==> config.mk <==
export PLATFORM = ihp-sg13g2
export DESIGN_NAME = spi_master_multi
export DESIGN_NICKNAME = d
export VERILOG_FILES = /design/src/rtl/spi_master_multi.sv
export SDC_FILE = /design/constraint.sdc
export NUM_CORES = 1
export LEC_CHECK = 0
export BUFFER_PORTS_ARGS = -buffer_cell sg13g2_buf_2
export CAP_MARGIN = 10
export CORE_MARGIN = 20
export CORE_UTILIZATION = 30
export DETAILED_ROUTE_END_ITERATION = 8
export RECOVER_POWER = 50
export REMOVE_ABC_BUFFERS = 1
export SKIP_LAST_GASP = 1
export SLEW_MARGIN = 20
export SYNTH_ARGS = -nofsm -noshare
export SYNTH_HDL_FRONTEND = slang
export SYNTH_SLANG_ARGS = --single-unit
==> constraint.sdc <==
create_clock -name clk -period 3.4 [get_ports clk]
set_clock_uncertainty 0.15 [all_clocks]
set_input_delay 0.68 -clock clk [delete_from_list [all_inputs] [get_ports clk]]
set_output_delay 0.68 -clock clk [all_outputs]
set_load 0.005 [all_outputs]
==> src/rtl/spi_master_multi.sv <==
// spi_master_multi: SPI master with N chip selects, 1..MAX_BYTES transfers, runtime CPOL/CPHA and SCLK divider
// Ports: clk/rst (async active-high); start/busy/done CPU handshake; cs_sel, num_bytes, cpol, cpha,
//   clk_div, tx_data latched at start; rx_data valid with done; sclk/mosi/cs_n/miso pad side.
module spi_master_multi #(
  parameter int NUM_CS = 2,
  parameter int MAX_BYTES = 4,
  parameter int DIV_WIDTH = 8,
  localparam int CSW = NUM_CS > 1 ? $clog2(NUM_CS) : 1,
  localparam int NBW = $clog2(MAX_BYTES + 1),
  localparam int DW = 8 * MAX_BYTES
) (
  input  logic                 clk,
  input  logic                 rst,
  input  logic                 start,
  input  logic [CSW-1:0]       cs_sel,
  input  logic [NBW-1:0]       num_bytes,
  input  logic                 cpol,
  input  logic                 cpha,
  input  logic [DIV_WIDTH-1:0] clk_div,
  input  logic [DW-1:0]        tx_data,
  output logic                 busy,
  output logic                 done,
  output logic [DW-1:0]        rx_data,
  output logic                 sclk,
  output logic                 mosi,
  output logic [NUM_CS-1:0]    cs_n,
  input  logic                 miso
);
  localparam int HPW = $clog2(16 * MAX_BYTES);
  typedef enum logic [1:0] {IDLE, SETUP, SHIFT, HOLD} state_t;
  state_t state_q, state_d;
  logic [DIV_WIDTH-1:0] cnt_q, cnt_d, div_q, div_d;
  logic [HPW-1:0] hp_q, hp_d, hp_last;
  logic [NBW-1:0] nb_q, nb_d, nb_in;
  logic cpol_q, cpol_d, cpha_q, cpha_d;
  logic [DW-1:0] tx_q, tx_d, rx_sr_q, rx_sr_d, rx_q, rx_d, tx_al;
  logic sclk_q, sclk_d, mosi_q, mosi_d, busy_q, busy_d, done_q, done_d;
  logic [NUM_CS-1:0] cs_n_q, cs_n_d;
  logic tick, go, smp, drv;
  assign tick = cnt_q == div_q;
  assign nb_in = num_bytes == '0 ? NBW'(1) : num_bytes > NBW'(MAX_BYTES) ? NBW'(MAX_BYTES) : num_bytes;
  assign tx_al = tx_data << {NBW'(MAX_BYTES) - nb_in, 3'b000};
  assign go = start && state_q == IDLE && ({1'b0, cs_sel} < (CSW + 1)'(NUM_CS));
  assign hp_last = HPW'({nb_q, 4'b0000} - (NBW + 4)'(1));
  // even half-period index ends on a leading edge; the edge after the final sample never drives
  assign smp = ~hp_q[0] ^ cpha_q;
  assign drv = ~smp && hp_q != hp_last;
  always_comb begin
    state_d = state_q;
    cnt_d = tick ? '0 : cnt_q + DIV_WIDTH'(1);
    div_d = div_q;
    hp_d = hp_q;
    nb_d = nb_q;
    cpol_d = cpol_q;
    cpha_d = cpha_q;
    tx_d = tx_q;
    rx_sr_d = rx_sr_q;
    rx_d = rx_q;
    sclk_d = sclk_q;
    mosi_d = mosi_q;
    busy_d = busy_q;
    done_d = 1'b0;
    cs_n_d = cs_n_q;
    case (state_q)
      IDLE: begin
        cnt_d = '0;
        sclk_d = go ? cpol : cpol_q;
        if (go) begin
          state_d = SETUP;
          busy_d = 1'b1;
          cpol_d = cpol;
          cpha_d = cpha;
          div_d = clk_div;
          nb_d = nb_in;
          hp_d = '0;
          rx_sr_d = '0;
          cs_n_d = ~(NUM_CS'(1) << cs_sel);
          mosi_d = cpha ? mosi_q : tx_al[DW-1];
          tx_d = cpha ? tx_al : tx_al << 1;
        end
      end
      SETUP: state_d = tick ? SHIFT : SETUP;
      SHIFT: begin
        if (tick) begin
          sclk_d = ~sclk_q;
          hp_d = hp_q + HPW'(1);
          rx_sr_d = smp ? {rx_sr_q[DW-2:0], miso} : rx_sr_q;
          mosi_d = drv ? tx_q[DW-1] : mosi_q;
          tx_d = drv ? tx_q << 1 : tx_q;
          state_d = hp_q == hp_last ? HOLD : SHIFT;
        end
      end
      HOLD: begin
        if (tick) begin
          state_d = IDLE;
          cs_n_d = '1;
          rx_d = rx_sr_q;
          done_d = 1'b1;
          busy_d = 1'b0;
        end
      end
    endcase
  end
  always_ff @(posedge clk or posedge rst) begin
    if (rst) begin
      state_q <= IDLE;
      cnt_q <= '0;
      div_q <= '0;
      hp_q <= '0;
      nb_q <= NBW'(1);
      cpol_q <= 1'b0;
      cpha_q <= 1'b0;
      tx_q <= '0;
      rx_sr_q <= '0;
      rx_q <= '0;
      sclk_q <= 1'b0;
      mosi_q <= 1'b0;
      busy_q <= 1'b0;
      done_q <= 1'b0;
      cs_n_q <= '1;
    end else begin
      state_q <= state_d;
      cnt_q <= cnt_d;
      div_q <= div_d;
      hp_q <= hp_d;
      nb_q <= nb_d;
      cpol_q <= cpol_d;
      cpha_q <= cpha_d;
      tx_q <= tx_d;
      rx_sr_q <= rx_sr_d;
      rx_q <= rx_d;
      sclk_q <= sclk_d;
      mosi_q <= mosi_d;
      busy_q <= busy_d;
      done_q <= done_d;
      cs_n_q <= cs_n_d;
    end
  end
  assign busy = busy_q;
  assign done = done_q;
  assign rx_data = rx_q;
  assign sclk = sclk_q;
  assign mosi = mosi_q;
  assign cs_n = cs_n_q;
endmodule

Word level (Yosys, flattened, before mapping)
Cells that the tools add are included.

Bitwise operators: 5. Div/mod/pow operators: 0. $mul: 0. Equality and inequality tests: 12. Multiplexer cells: 38. Shift-type cells: 2. Reduce and logical (&&, ||, !) cells: 15. Add/sub/neg operators: 4. Magnitude comparators: 1.

Operators by type and width (count): $mux 32 (7); $pmux 32 s2 (2); $shl 32x6->32 (1); $mux 8 (2); $mux 2 (6); $mux 6 (2); $ne 2x2->1 const B (6); $pmux 6 s2 (1); $mux 1 (11); $reduce_and 3->1 (3); $add 8x1->8 const B (1); $eq 8x8->1 (1); $pmux 2 s4 (1); $reduce_and 4->1 (2); $add 6x1->6 const B (1); $eq 6x6->1 (1); $mux 3 (2); $ne 6x6->1 (1); $pmux 1 s2 (3); $reduce_and 2->1 (3); $sub 6x1->6 const B (1); $reduce_and 5->1 (1); $eq 2x2->1 const B (2); $pmux 2 s2 (1); other kinds (11) (15).

Register bits after elaboration: 130. Input port bits: 50. Latch bits: 0. Memory bits (read-only): 0. RAM bits: 0. Memories: 0. Logic and storage cells: 92.

Depth between registers and ports, before layout
Gate-level depths: netlist (run 1).

Depth after elaboration: 8. Mapped depth: 9.

Least setup slack after synthesis (run 1)
Ideal clock, no wire load.

Kind: input to register. Start: input port num_bytes[0]. End: register tx_q[25]. Required time: 3128 ps. Setup time: 122 ps. Arrival: 1586 ps. Path slack: 1542 ps. Cell stages on the path: 7. Cell sequence: buf_2 > buf_2 > mux2_1 > a221oi_1 > o21ai_1 > a21o_1 > mux2_1.

Cells in the longest elaborated chain, start to end: 8. Elaborated cells between the ends (all ways): 9. Classes of those cells: add/sub: 1; order compare: 1; shift: 1; mux: 5; reduce/logical: 1.

RTL lines: start: declaration (line 16) `input logic [NBW-1:0] num_bytes,`; $gt 3x3->1 (line 41) `assign nb_in = num_bytes == '0 ? NBW'(1) : num_bytes > NBW'(MAX_BYTES) ? NBW'(MAX_BYTES) : num_bytes;`; $mux 3 (line 41); $mux 3 (*) (line 41); $sub 3x3->3 (*) (line 42) `assign tx_al = tx_data << {NBW'(MAX_BYTES) - nb_in, 3'b000};`; $shl 32x6->32 (*) (line 42); $mux 32 (*) (line 79) `tx_d = cpha ? tx_al : tx_al << 1;`; $mux 32 (*) (line 68) `if (go) begin`; $pmux 32 s2 (*) (line 64) `case (state_q)`; end signal: assignment (line 129) `tx_q <= tx_d;`; end: declaration (line 36) `logic [DW-1:0] tx_q, tx_d, rx_sr_q, rx_sr_d, rx_q, rx_d, tx_al;`.

Mark *: on every way between the ends. The rest lies on a longest branch, timed or not. The select of a mux whose other input is x is not followed. A chain may end at the register's enable or synchronous reset.

Final worst setup path (run 1)
Start: register cnt_q[0]. End: register tx_q[22].

Cells in the longest elaborated chain, start to end: 3.

RTL lines: start: declaration (line 32) `logic [DIV_WIDTH-1:0] cnt_q, cnt_d, div_q, div_d;`; start signal: assignment (line 123) `cnt_q <= cnt_d;`; $eq 8x8->1 (line 40) `assign tick = cnt_q == div_q;`; $ne 2x2->1 (no source line); $reduce_and 4->1 (no source line).

Every way passes these cells.

==> results of run 1 <==
## flip-flops by register name, summed over array words and instances (netlist names), 2 cells and up
signal / cells
cnt_q: 8
cs_n: 2
div_q: 8
hp_q: 6
nb_q: 2
rx_data: 32
rx_sr_q: 32
state_q: 2
tx_q: 32
## metal layers
metal | track usage | vias up | share of wire
Metal1 | - | 2526 | -
Metal2 | 0.1155 | 1988 | 0.51
Metal3 | 0.08768 | 30 | 0.48
Metal4 | 0 | 0 | 0.0048
Metal5 | 0 | - | 0
## layout by cell type (no fill, tap or decap), types with 6 or more instances in the layout
cell type        instances
sg13g2_nor2b_1           7
sg13g2_buf_8            33
sg13g2_nor2_1           25
sg13g2_buf_2            47
sg13g2_xnor2_1          13
sg13g2_and2_1           19
sg13g2_inv_1            54
sg13g2_mux4_1            6
sg13g2_a21o_1           10
sg13g2_dfrbpq_1        130
sg13g2_buf_16           16
sg13g2_buf_1           102
sg13g2_mux2_1          121
sg13g2_a221oi_1         16
sg13g2_a22oi_1          20
sg13g2_nand2_1          46
sg13g2_a21oi_1          18
sg13g2_o21ai_1          46
## layout make-up
class                           instances  area [um2]  area share
Sequential cell                       130        6369      0.4472
Multi-Input combinational cell        379        4908      0.3446
Clock buffer                           49        1504      0.1056
Timing Repair Buffer                  149        1167     0.08192
Inverter                               52       283.0     0.01988
Clock inverter                          2       10.89   0.0007644
## power by group through the flow
stage	clock network, uW	logic, uW	registers [uW]
after global placement	0	137	2080
final	1940	137	2060
after detailed placement	0	138	2080
after CTS	1970	139	2060
after global routing	2040	151	2060
after floorplan	0	74.5	2080
## critical path, delay by kind of cell, from the launching register on
kind / cells / cell delay [ns]
XOR/XNOR: 1 / 0.12
AND/OR/NAND/NOR: 2 / 0.63
buffers and inverters: 2 / 0.47
AO/OA/AOI/OAI: 1 / 0.28
flip-flops: 1 / 0.22
multiplexers: 1 / 0.20
## path summary, 6_finish.rpt
kind	slack, ns	to	cells past startpoint
max	1.19	tx_q[22]$_DFFE_PP0P_	7
min	0.14	rx_sr_q[11]$_DFFE_PP0P_	2
max reg2reg	1.19	tx_q[22]$_DFFE_PP0P_	7
min reg2reg	0.14	rx_sr_q[11]$_DFFE_PP0P_	2
max in group asynchronous	1.82	rx_data[22]$_DFFE_PP0P_	5
min in group asynchronous	0.52	rx_sr_q[3]$_DFFE_PP0P_	2
## cells by family (layout without fill, tap and decap cells)
kind of cell / count (synthesis) / count (layout) / share of synthesized area
buffers and inverters: 101 / 252 / 0.07128
flip-flops: 130 / 130 / 0.5245
XOR/XNOR: 18 / 18 / 0.02152
AND/OR/NAND/NOR: 123 / 123 / 0.08653
AO/OA/AOI/OAI: 111 / 111 / 0.09648
multiplexers: 127 / 127 / 0.1997
## through the flow
step             util  instance area [um2]  setup TNS [ns]
3_5_place_dp   0.3246                12800               0
3_3_place_gp   0.3246                12800               0
5_1_grt        0.3611                14240               0
6_report       0.3611                14240               0
2_1_floorplan       -                11560          -3.344
4_1_cts        0.3630                14320               0
==> load_flow_metrics.sql, run 1 <==
INSERT INTO impl_metrics (metric_group, metric, value, unit) VALUES
('clock_tree', 'clock_tree_root', 'sg13g2_buf_8', ''),
('pwr', 'switching_power', '628.0', 'uW'),
('critical_path', 'critical_path.most_common_cell', 'sg13g2_buf_1', ''),
('min_path', 'worstHoldStart', 'rx_sr_q[10]$_DFFE_PP0P_', ''),
('critical_path', 'path_class', 'flop to flop', ''),
('critical_path', 'worst_ep_required_time', '3.49', 'ns'),
('min_path', 'hold_class', 'flop to flop', ''),
('final_layout', 'final_cells', '761', ''),
('timing', 'report.final.slew_viol_count', '0', ''),
('floorplanning', 'effective_utilization_at_floorplan', '0.3079', ''),
('detailed_routing', 'metal3RoutedLength', '10340', 'um'),
('floorplanning', 'tap_cells', '0', ''),
('critical_path', 'startpoint_of_the_most_critical_register_to_register_path', 'cnt_q[0]$_DFF_PP0_', ''),
('detailed_routing', 'totalWireLength', '21470', 'um'),
('place', 'gp_routability_congestion', '0.5513', ''),
('pwr', 'p_leak', '1.667', 'uW'),
('clock_tree', 'cts.hold.buffers_added', '0', ''),
('global_routing', 'globalRoute.totalOverflow', '0', ''),
('critical_path', 'critical-path-max-stage-delay', '0.32', 'ns'),
('logic_synthesis', 'postSynthAreaPerCell', '19.90', 'um2'),
('final_layout', 'fill_cells', '2467', ''),
('detailed_routing', 'via_count', '4544', ''),
('timing', 'timing.final.setup_violations', '0', ''),
('logic_synthesis', 'yosys_most_used_dff', 'sg13g2_dfrbpq_1', ''),
('logic_synthesis', 'yosysTopAreaCellShare', '0.5245', ''),
('global_routing', 'grt_pass1_wl', '33470', 'um'),
('pwr', 'power.sequential.fraction', '0.498', ''),
('logic_synthesis', 'ys_warn_count', '1', ''),
('timing', 'maxSlewHeadroom', '0.8682', ''),
('clock_tree', 'clock_tree_from_tritoncts', 'done', ''),
('clock_tree', 'cts_max_path_buffers', '3', ''),
('detailed_routing', 'detail_route.first_pass.iterations', '4', ''),
('final_layout', 'layout-drive-gt1-share', '0.1301', ''),
('detailed_routing', 'drt-metal2-wl', '11020', 'um'),
('global_routing', 'grt_max_degree', '17', ''),
('logic_synthesis', 'synth_most_common_cell', 'sg13g2_dfrbpq_1', ''),
('global_routing', 'first_global_vias', '5035', ''),
('timing', 'finalWorstPathRequiredPeriod', '2.206', 'ns'),
('floorplanning', 'site_row_count', '52', ''),
('clock_tree', 'post_cts.repair.setup_buffers', '0', ''),
('critical_path', 'cell_chain_of_the_critical_path', 'xnor2_1 > nand4_1 > nor3_2 > a21o_1 > buf_1 > buf_1 > mux2_1', ''),
('global_routing', 'number_of_antenna_violations_at_the_first_check_in_global_routing', '0', ''),
('timing', 'worstMarginPinSlew', '0.3304', 'ns'),
('critical_path', 'kind_of_end_point_of_the_critical_path', 'flop', ''),
('logic_synthesis', 'synth_top_area_cell', 'sg13g2_dfrbpq_1', ''),
('critical_path', 'timing.critical_path.arrival', '2.30', 'ns'),
('logic_synthesis', 'ys_top_cells_by_count', '130 x sg13g2_dfrbpq_1, 121 x sg13g2_mux2_1, 52 x sg13g2_inv_1', ''),
('timing', 'hold_slack', '0.1431', 'ns'),
('timing', 'fmaxAchievable', '0.4532', 'GHz'),
('run_status', 'outcome', 'finished, violations left', ''),
('pwr', 'max_vdd_drop', '4.257', 'mV'),
('flow_run', 'timing.max_cap.violations', '0', ''),
('place', 'pre_cts_ws', '1.184', 'ns'),
('place', 'portBuffers', '87', ''),
('critical_path', 'crit_fanout', '8', ''),
('timing', 'number_of_max_fanout_violations_in_the_final_report', '1', ''),
('logic_synthesis', 'post_synth_main_area_contributors', 'sg13g2_dfrbpq_1 52%, sg13g2_mux2_1 18%, sg13g2_o21ai_1 3.4%', ''),
('pwr', 'power.total', '4143', 'uW'),
('pwr', 'swShare', '0.1516', ''),
('place', 'hpwlAfterDp', '16570', 'um'),
('floorplanning', 'chip_height', '241.2', 'um'),
('pwr', 'power_frac_clock', '0.469', ''),
('detailed_routing', 'drc', '0', ''),
('timing', 'timing.final.crit_share', '0.6489', ''),
('floorplanning', 'die_w', '241.2', 'um'),
('run_status', 'violations', 'max-fanout violations', ''),
('timing', 'grt_setup_unrepaired', 'no', ''),
('detailed_routing', 'metal4WireLength', '102', 'um'),
('pwr', 'power_report.internal_total', '3513', 'uW'),
('clock_tree', 'clkLatencyLatePin', '0.37', 'ns'),
('detailed_routing', 'postRouteAntennaNets', '0', '');
No activity file was read; power rests on OpenSTA's default activity.
==> inputs of run 2 (changes only) <==
==> constraint.sdc (replaced) <==
create_clock -name clk -period 2.08 [get_ports clk]
set_clock_uncertainty 0.15 [all_clocks]
set_input_delay 0.416 -clock clk [delete_from_list [all_inputs] [get_ports clk]]
set_output_delay 0.416 -clock clk [all_outputs]
set_load 0.005 [all_outputs]
==> run 2 against run 1 <==
- the run still ends with max-fanout violations unresolved
- core utilization up 0.45 points
- count of clock-buffer cells in the layout unchanged
- global-route usage about the same
- combinational power up 67%
- sequential share of layout area down 0.55 points
- critical endpoint is now rx_data[29]$_DFFE_PP0P_
- cell area up 1.2%
==> load_flow_metrics.sql, run 2 (same netlist as run 1, synthesis figures left out) <==
INSERT INTO impl_metrics (metric_group, metric, value, unit) VALUES
('run_status', 'outcome', 'finished, violations left', ''),
('run_status', 'violations', 'max-fanout violations', ''),
('timing', 'timing.final.setup_violations', '0', ''),
('timing', 'final.setup.worst_slack', '0.1801', 'ns'),
('timing', 'setup_tns', '0', 'ns'),
('detailed_routing', 'drc', '0', ''),
('final_layout', 'fill_cells', '2487', ''),
('pwr', 'switching_power', '1024', 'uW'),
('clock_tree', 'number_of_buffers_created_by_cts', '49', ''),
('critical_path', 'path_class', 'flop to flop', ''),
('floorplanning', 'placeableCoreArea', '39440', 'um2'),
('floorplanning', 'effective_utilization_at_floorplan', '0.3079', ''),
('final_layout', 'final_cells', '778', ''),
('clock_tree', 'cts.sinks', '130', ''),
('floorplanning', 'io-pin-count', '88', ''),
('critical_path', 'crit_fanout', '8', ''),
('pwr', 'power_density', '469.5', 'nW/um2'),
('critical_path', 'startpoint_of_the_most_critical_register_to_register_path', 'cnt_q[6]$_DFF_PP0_', ''),
('final_layout', 'diodes', '0', ''),
('floorplanning', 'dieArea', '58170', 'um2'),
('critical_path', 'worst_ep_required_time', '2.17', 'ns'),
('clock_tree', 'clock_tree_from_tritoncts', 'done', ''),
('floorplanning', 'site_row_count', '52', ''),
('floorplanning', 'die_w', '241.2', 'um'),
('place', 'portBuffers', '87', ''),
('flow_run', 'timing.max_cap.violations', '0', ''),
('timing', 'number_of_max_fanout_violations_in_the_final_report', '1', ''),
('detailed_routing', 'postRouteAntennaNets', '0', ''),
('critical_path', 'start_kind', 'flop', ''),
('pwr', 'swShare', '0.1512', ''),
('timing', 'report.final.hold_viol_count', '0', ''),
('timing', 'hold_slack', '0.06637', 'ns'),
('detailed_routing', 'detail_route.first_pass.iterations', '4', ''),
('clock_tree', 'post_cts.repair.setup_buffers', '0', ''),
('pwr', 'p_leak', '1.654', 'uW'),
('floorplanning', 'chip_height', '241.2', 'um'),
('clock_tree', 'clkLatencyLatePin', '0.36', 'ns'),
('timing', 'grt_setup_unrepaired', 'no', ''),
('final_layout', 'mostFrequentLayoutCell', 'sg13g2_dfrbpq_1', ''),
('global_routing', 'globalRoute.totalOverflow', '0', ''),
('detailed_routing', 'wl_per_cell', '27.88', 'um'),
('pwr', 'power_report.internal_total', '5745', 'uW'),
('clock_tree', 'worst_setup_hold_path_clk_slew', '0.02', 'ns'),
('timing', 'worstMarginPinSlew', '0.3013', 'ns'),
('clock_tree', 'clock_tree_root', 'sg13g2_buf_8', ''),
('clock_tree', 'cts.hold.buffers_added', '0', ''),
('clock_tree', 'cts-htree-levels', '5', ''),
('pwr', 'power.sequential.fraction', '0.498', ''),
('final_layout', 'layout-drive-gt1-share', '0.1658', ''),
('detailed_routing', 'totalWireLength', '21690', 'um'),
('detailed_routing', 'drt-metal2-wl', '10740', 'um'),
('global_routing', 'first_global_vias', '5191', ''),
('global_routing', 'grt_pass1_wl', '33990', 'um'),
('final_layout', 'ff_latch_area', '6369', 'um2'),
('clock_tree', 'cts_max_path_buffers', '3', ''),
('place', 'pre_cts_ws', '0.1130', 'ns'),
('global_routing', 'grt_max_degree', '17', ''),
('critical_path', 'crit_end', 'rx_data[29]$_DFFE_PP0P_', ''),
('place', 'hpwlAfterDp', '16700', 'um'),
('detailed_routing', 'avgViaCountPerCell', '6.054', ''),
('final_layout', 'nets_finish', '828', ''),
('critical_path', 'kind_of_end_point_of_the_critical_path', 'flop', ''),
('min_path', 'hold_class', 'primary input to flop', ''),
('critical_path', 'reg2reg_setup_slack', '0.18', 'ns'),
('final_layout', 'area_growth_syn_to_layout', '18.75', '%'),
('global_routing', 'grt_use_total', '0.05009', ''),
('detailed_routing', 'drt-initial-drc-count', '166', ''),
('critical_path', 'setup.worst_path.start', 'cnt_q[6]$_DFF_PP0_', ''),
('place', 'gp_routability_congestion', '0.5484', ''),
('global_routing', 'number_of_antenna_violations_at_the_first_check_in_global_routing', '0', ''),
('timing', 'finalWorstPathRequiredPeriod', '1.900', 'ns'),
('final_layout', 'multi_input_gate_area', '4908', 'um2'),
('pwr', 'max_vdd_drop', '8.138', 'mV'),
('clock_tree', 'ctsResizeCount', '0', ''),
('floorplanning', 'tap_cells', '0', ''),
('pwr', 'power_frac_comb', '0.034', ''),
('critical_path', 'timing.critical_path.arrival', '1.99', 'ns'),
('timing', 'report.final.slew_viol_count', '0', ''),
('pwr', 'power_frac_clock', '0.468', ''),
('critical_path', 'timing.reg2reg.worst_path_depth', '7', ''),
('detailed_routing', 'via_count', '4710', ''),
('place', 'placed_cells', '725', ''),
('timing', 'maxSlewHeadroom', '0.8798', ''),
('detailed_routing', 'metal4WireLength', '182', 'um'),
('final_layout', 'final_cell_mix', '130 x sg13g2_dfrbpq_1, 121 x sg13g2_mux2_1, 89 x sg13g2_buf_1', ''),
('timing', 'timing.final.crit_share', '0.9134', ''),
('critical_path', 'worst_r2r_endpoint', 'rx_data[29]$_DFFE_PP0P_', ''),
('detailed_routing', 'metal3RoutedLength', '10770', 'um'),
('timing', 'fmaxAchievable', '0.5263', 'GHz');
==> run 2: final cells by class <==
cell class / count / area share
inverter: 52 / 0.01963
multi-input combinational: 379 / 0.3404
clock inverter: 2 / 0.0007550
clock buffer: 49 / 0.1043
timing repair buffer: 166 / 0.09324
sequential: 130 / 0.4417
==> run 2: power groups by stage <==
stage / Sequential [uW] / Combinational [uW] / Clock (uW)
2_1_floorplan: 3410 / 122 / 0
3_3_place_gp: 3390 / 230 / 0
3_5_place_dp: 3390 / 231 / 0
4_1_cts: 3370 / 232 / 3220
5_1_grt: 3370 / 250 / 3350
6_report: 3370 / 229 / 3170
==> run 2: worst min-delay path by stage <==
stage                            start  depth (start not counted)  slack, ns                       to
3_5_place_dp   rx_sr_q[13]$_DFFE_PP0P_                          2       0.14  rx_sr_q[14]$_DFFE_PP0P_
5_1_grt                         cs_sel                          2       0.06      cs_n[0]$_DFFE_PP1P_
4_1_cts                           miso                          3       0.05   rx_sr_q[0]$_DFFE_PP0P_
2_1_floorplan      cs_n[1]$_DFFE_PP1P_                          2       0.12      cs_n[1]$_DFFE_PP1P_
6_report                        cs_sel                          2       0.07      cs_n[0]$_DFFE_PP1P_
3_3_place_gp   rx_sr_q[11]$_DFFE_PP0P_                          2       0.13  rx_sr_q[12]$_DFFE_PP0P_
==> run 2: worst max-delay path, cell delays in order (launching register included) <==
cell and delay [ns]:
sg13g2_dfrbpq_1 0.21, sg13g2_xnor2_1 0.13, sg13g2_nand4_1 0.31, sg13g2_nor4_1 0.25
sg13g2_buf_2 0.22, sg13g2_buf_2 0.11, sg13g2_buf_1 0.19, sg13g2_mux2_1 0.20
==> run 2: metrics by stage <==
step | power (uW) | utilization | cell area (um2)
after floorplan | 3529 | - | 11560
after global placement | 3623 | 0.3278 | 12930
after detailed placement | 3625 | 0.3281 | 12940
after CTS | 6820 | 0.3665 | 14460
after global routing | 6970 | 0.3656 | 14420
final | 6770 | 0.3656 | 14420
==> run 2: metal layers <==
metal / up-vias / GRT usage / part of all wire
Metal5: - / 0 / 0
Metal4: 0 / 0 / 0.0084
Metal3: 33 / 0.09067 / 0.50
Metal2: 2116 / 0.1116 / 0.50
Metal1: 2561 / - / -
==> inputs of run 3 (changes only) <==
--- a/config.mk
+++ b/config.mk
@@ -10,7 +10,7 @@
 export CORE_MARGIN = 20
 export CORE_UTILIZATION = 30
 export DETAILED_ROUTE_END_ITERATION = 8
-export RECOVER_POWER = 50
+export RECOVER_POWER = 25
 export REMOVE_ABC_BUFFERS = 1
 export SKIP_LAST_GASP = 1
 export SLEW_MARGIN = 20
==> run 3 against run 2 <==
- the run still ends with max-fanout violations unresolved
- first-iteration DRC count rose by 5.4%
- core utilization rose by 0.083 points
- flip-flop and latch count did not move
- via count rose by 0.25%
- non-clock buffer count did not move
- die area did not move
- global-route usage did not move
- final cell count did not move
- sequential share of layout area fell by 0.10 points
- sequential power barely moved
- worst setup slack improved by 0.0049 ns
==> load_flow_metrics.sql, run 3 (same netlist as run 1, synthesis figures left out) <==
INSERT INTO impl_metrics (metric_group, metric, value, unit) VALUES
('floorplanning', 'placeableCoreArea', '39440', 'um2'),
('min_path', 'worstHoldStart', 'cs_sel', ''),
('global_routing', 'grt_pass1_wl', '33990', 'um'),
('critical_path', 'crit_buf_inv', '3', ''),
('floorplanning', 'effective_utilization_at_floorplan', '0.3079', ''),
('timing', 'grt_setup_unrepaired', 'no', ''),
('clock_tree', 'post_cts.repair.setup_buffers', '0', ''),
('pwr', 'p_leak', '1.653', 'uW'),
('final_layout', 'fin_area', '14450', 'um2'),
('place', 'pre_cts_ws', '0.1130', 'ns'),
('detailed_routing', 'detail_route.first_pass.iterations', '4', ''),
('pwr', 'max_vdd_drop', '9.334', 'mV'),
('critical_path', 'path_delay_family', 'simple AND/OR/NAND/NOR gates', ''),
('critical_path', 'path_class', 'flop to flop', ''),
('min_path', 'holdPathEnd', 'cs_n[0]$_DFFE_PP1P_', ''),
('clock_tree', 'ctsResizeCount', '0', ''),
('detailed_routing', 'avgViaCountPerCell', '6.069', ''),
('clock_tree', 'cts-htree-levels', '5', ''),
('final_layout', 'mostFrequentLayoutCell', 'sg13g2_dfrbpq_1', ''),
('place', 'portBuffers', '87', ''),
('min_path', 'hold_class', 'primary input to flop', ''),
('floorplanning', 'die_w', '241.2', 'um'),
('clock_tree', 'clock_tree_from_tritoncts', 'done', ''),
('critical_path', 'critical_path.most_common_cell', 'sg13g2_buf_2', ''),
('flow_run', 'timing.max_cap.violations', '0', ''),
('timing', 'number_of_max_fanout_violations_in_the_final_report', '1', ''),
('timing', 'fmaxAchievable', '0.5277', 'GHz'),
('timing', 'finalWorstPathRequiredPeriod', '1.895', 'ns'),
('critical_path', 'crit_fanout', '8', ''),
('run_status', 'outcome', 'finished, violations left', ''),
('timing', 'hold_slack', '0.06692', 'ns'),
('detailed_routing', 'totalWireLength', '21710', 'um'),
('critical_path', 'kind_of_end_point_of_the_critical_path', 'flop', ''),
('global_routing', 'number_of_antenna_violations_at_the_first_check_in_global_routing', '0', ''),
('run_status', 'violations', 'max-fanout violations', ''),
('final_layout', 'final_cells', '778', ''),
('final_layout', 'area_growth_syn_to_layout', '19.02', '%'),
('timing', 'report.final.slew_viol_count', '0', ''),
('global_routing', 'grt_max_degree', '17', ''),
('timing', 'maxSlewHeadroom', '0.8799', ''),
('pwr', 'power_density', '468.4', 'nW/um2'),
('clock_tree', 'worst_setup_hold_path_clk_slew', '0.02', 'ns'),
('critical_path', 'startpoint_of_the_most_critical_register_to_register_path', 'cnt_q[6]$_DFF_PP0_', ''),
('timing', 'report.final.hold_viol_count', '0', ''),
('detailed_routing', 'via_count', '4722', ''),
('critical_path', 'cell_chain_of_the_critical_path', 'xnor2_1 > nand4_1 > nor4_1 > buf_2 > buf_2 > buf_1 > mux2_1', ''),
('global_routing', 'globalRoute.totalOverflow', '0', ''),
('final_layout', 'fill_cells', '2487', ''),
('clock_tree', 'number_of_buffers_created_by_cts', '49', ''),
('detailed_routing', 'metal3RoutedLength', '10780', 'um'),
('floorplanning', 'io-pin-count', '88', ''),
('place', 'hpwlAfterDp', '16700', 'um'),
('timing', 'timing.final.setup_violations', '0', ''),
('detailed_routing', 'drt-metal2-wl', '10730', 'um'),
('clock_tree', 'clkLatencyLatePin', '0.36', 'ns'),
('detailed_routing', 'drt-initial-drc-count', '175', ''),
('floorplanning', 'tap_cells', '0', ''),
('timing', 'worstMarginPinSlew', '0.3011', 'ns'),
('clock_tree', 'cts.sinks', '130', ''),
('critical_path', 'timing.critical_path.arrival', '1.99', 'ns'),
('detailed_routing', 'metal4WireLength', '197', 'um'),
('global_routing', 'grt_use_total', '0.05009', ''),
('detailed_routing', 'drc', '0', ''),
('floorplanning', 'dieArea', '58170', 'um2'),
('timing', 'final.setup.worst_slack', '0.1850', 'ns'),
('place', 'placed_area', '12940', 'um2'),
('critical_path', 'worst_path_max_delay_cell', 'sg13g2_nand4_1', ''),
('pwr', 'power.total', '6770', 'uW'),
('final_layout', 'diodes', '0', ''),
('place', 'placed_cells', '725', ''),
('critical_path', 'timing.reg2reg.worst_path_depth', '7', ''),
('critical_path', 'reg2reg_setup_slack', '0.19', 'ns'),
('final_layout', 'final_cell_mix', '130 x sg13g2_dfrbpq_1, 121 x sg13g2_mux2_1, 95 x sg13g2_buf_2', ''),
('floorplanning', 'site_row_count', '52', ''),
('clock_tree', 'cts_max_path_buffers', '3', ''),
('detailed_routing', 'wl_per_cell', '27.91', 'um'),
('clock_tree', 'cts.hold.buffers_added', '0', ''),
('critical_path', 'setup.worst_path.start', 'cnt_q[6]$_DFF_PP0_', ''),
('timing', 'timing.final.crit_share', '0.9110', ''),
('clock_tree', 'clock_tree_root', 'sg13g2_buf_8', ''),
('critical_path', 'critical-path-max-stage-delay', '0.31', 'ns'),
('final_layout', 'nets_finish', '828', ''),
('detailed_routing', 'postRouteAntennaNets', '0', ''),
('final_layout', 'layout-drive-gt1-share', '0.1889', ''),
('floorplanning', 'chip_height', '241.2', 'um'),
('critical_path', 'start_kind', 'flop', ''),
('place', 'gp_routability_congestion', '0.5484', ''),
('min_path', 'hold_path_depth', '2', ''),
('global_routing', 'first_global_vias', '5191', ''),
('critical_path', 'worst_r2r_endpoint', 'rx_data[29]$_DFFE_PP0P_', ''),
('critical_path', 'worst_ep_required_time', '2.17', 'ns');
run 3: final cells by class:
cell class	instances	area (um2)	share of cell area
clock buffer	49	1504	0.1041
clock inverter	2	10.89	0.0007533
inverter	52	283.0	0.01959
multi-input combinational	379	4908	0.3396
sequential	130	6369	0.4407
timing repair buffer	166	1377	0.09529
run 3: layer usage:
layer   part of all wire  up-vias  GRT usage
Metal1                 -     2561          -
Metal2              0.49     2130     0.1116
Metal3              0.50       31    0.09067
Metal4            0.0091        0          0
Metal5                 0        -          0
run 3: power by group:
group,switching (uW),internal (uW)
sequential,11.0,3360
clock,893,2280
combinational,119,110
run 3: how the worst max path moves through the flow:
stage | endpoint | slack (ns) | cells past startpoint
detailed placement | rx_data[1]$_DFFE_PP0P_ | 0.11 | 7
floorplan | rx_data[0]$_DFFE_PP0P_ | -1.42 | 4
global route | rx_data[29]$_DFFE_PP0P_ | 0.01 | 7
global placement | rx_data[8]$_DFFE_PP0P_ | 0.21 | 6
CTS | rx_data[29]$_DFFE_PP0P_ | 0.10 | 7
finish | rx_data[29]$_DFFE_PP0P_ | 0.19 | 7
run 3: per-stage QoR:
step	setup TNS, ns	utilization
after floorplan	-179.68	-
after global placement	0	0.3278
after detailed placement	0	0.3281
after CTS	0	0.3665
after global routing	0	0.3664
final	0	0.3664
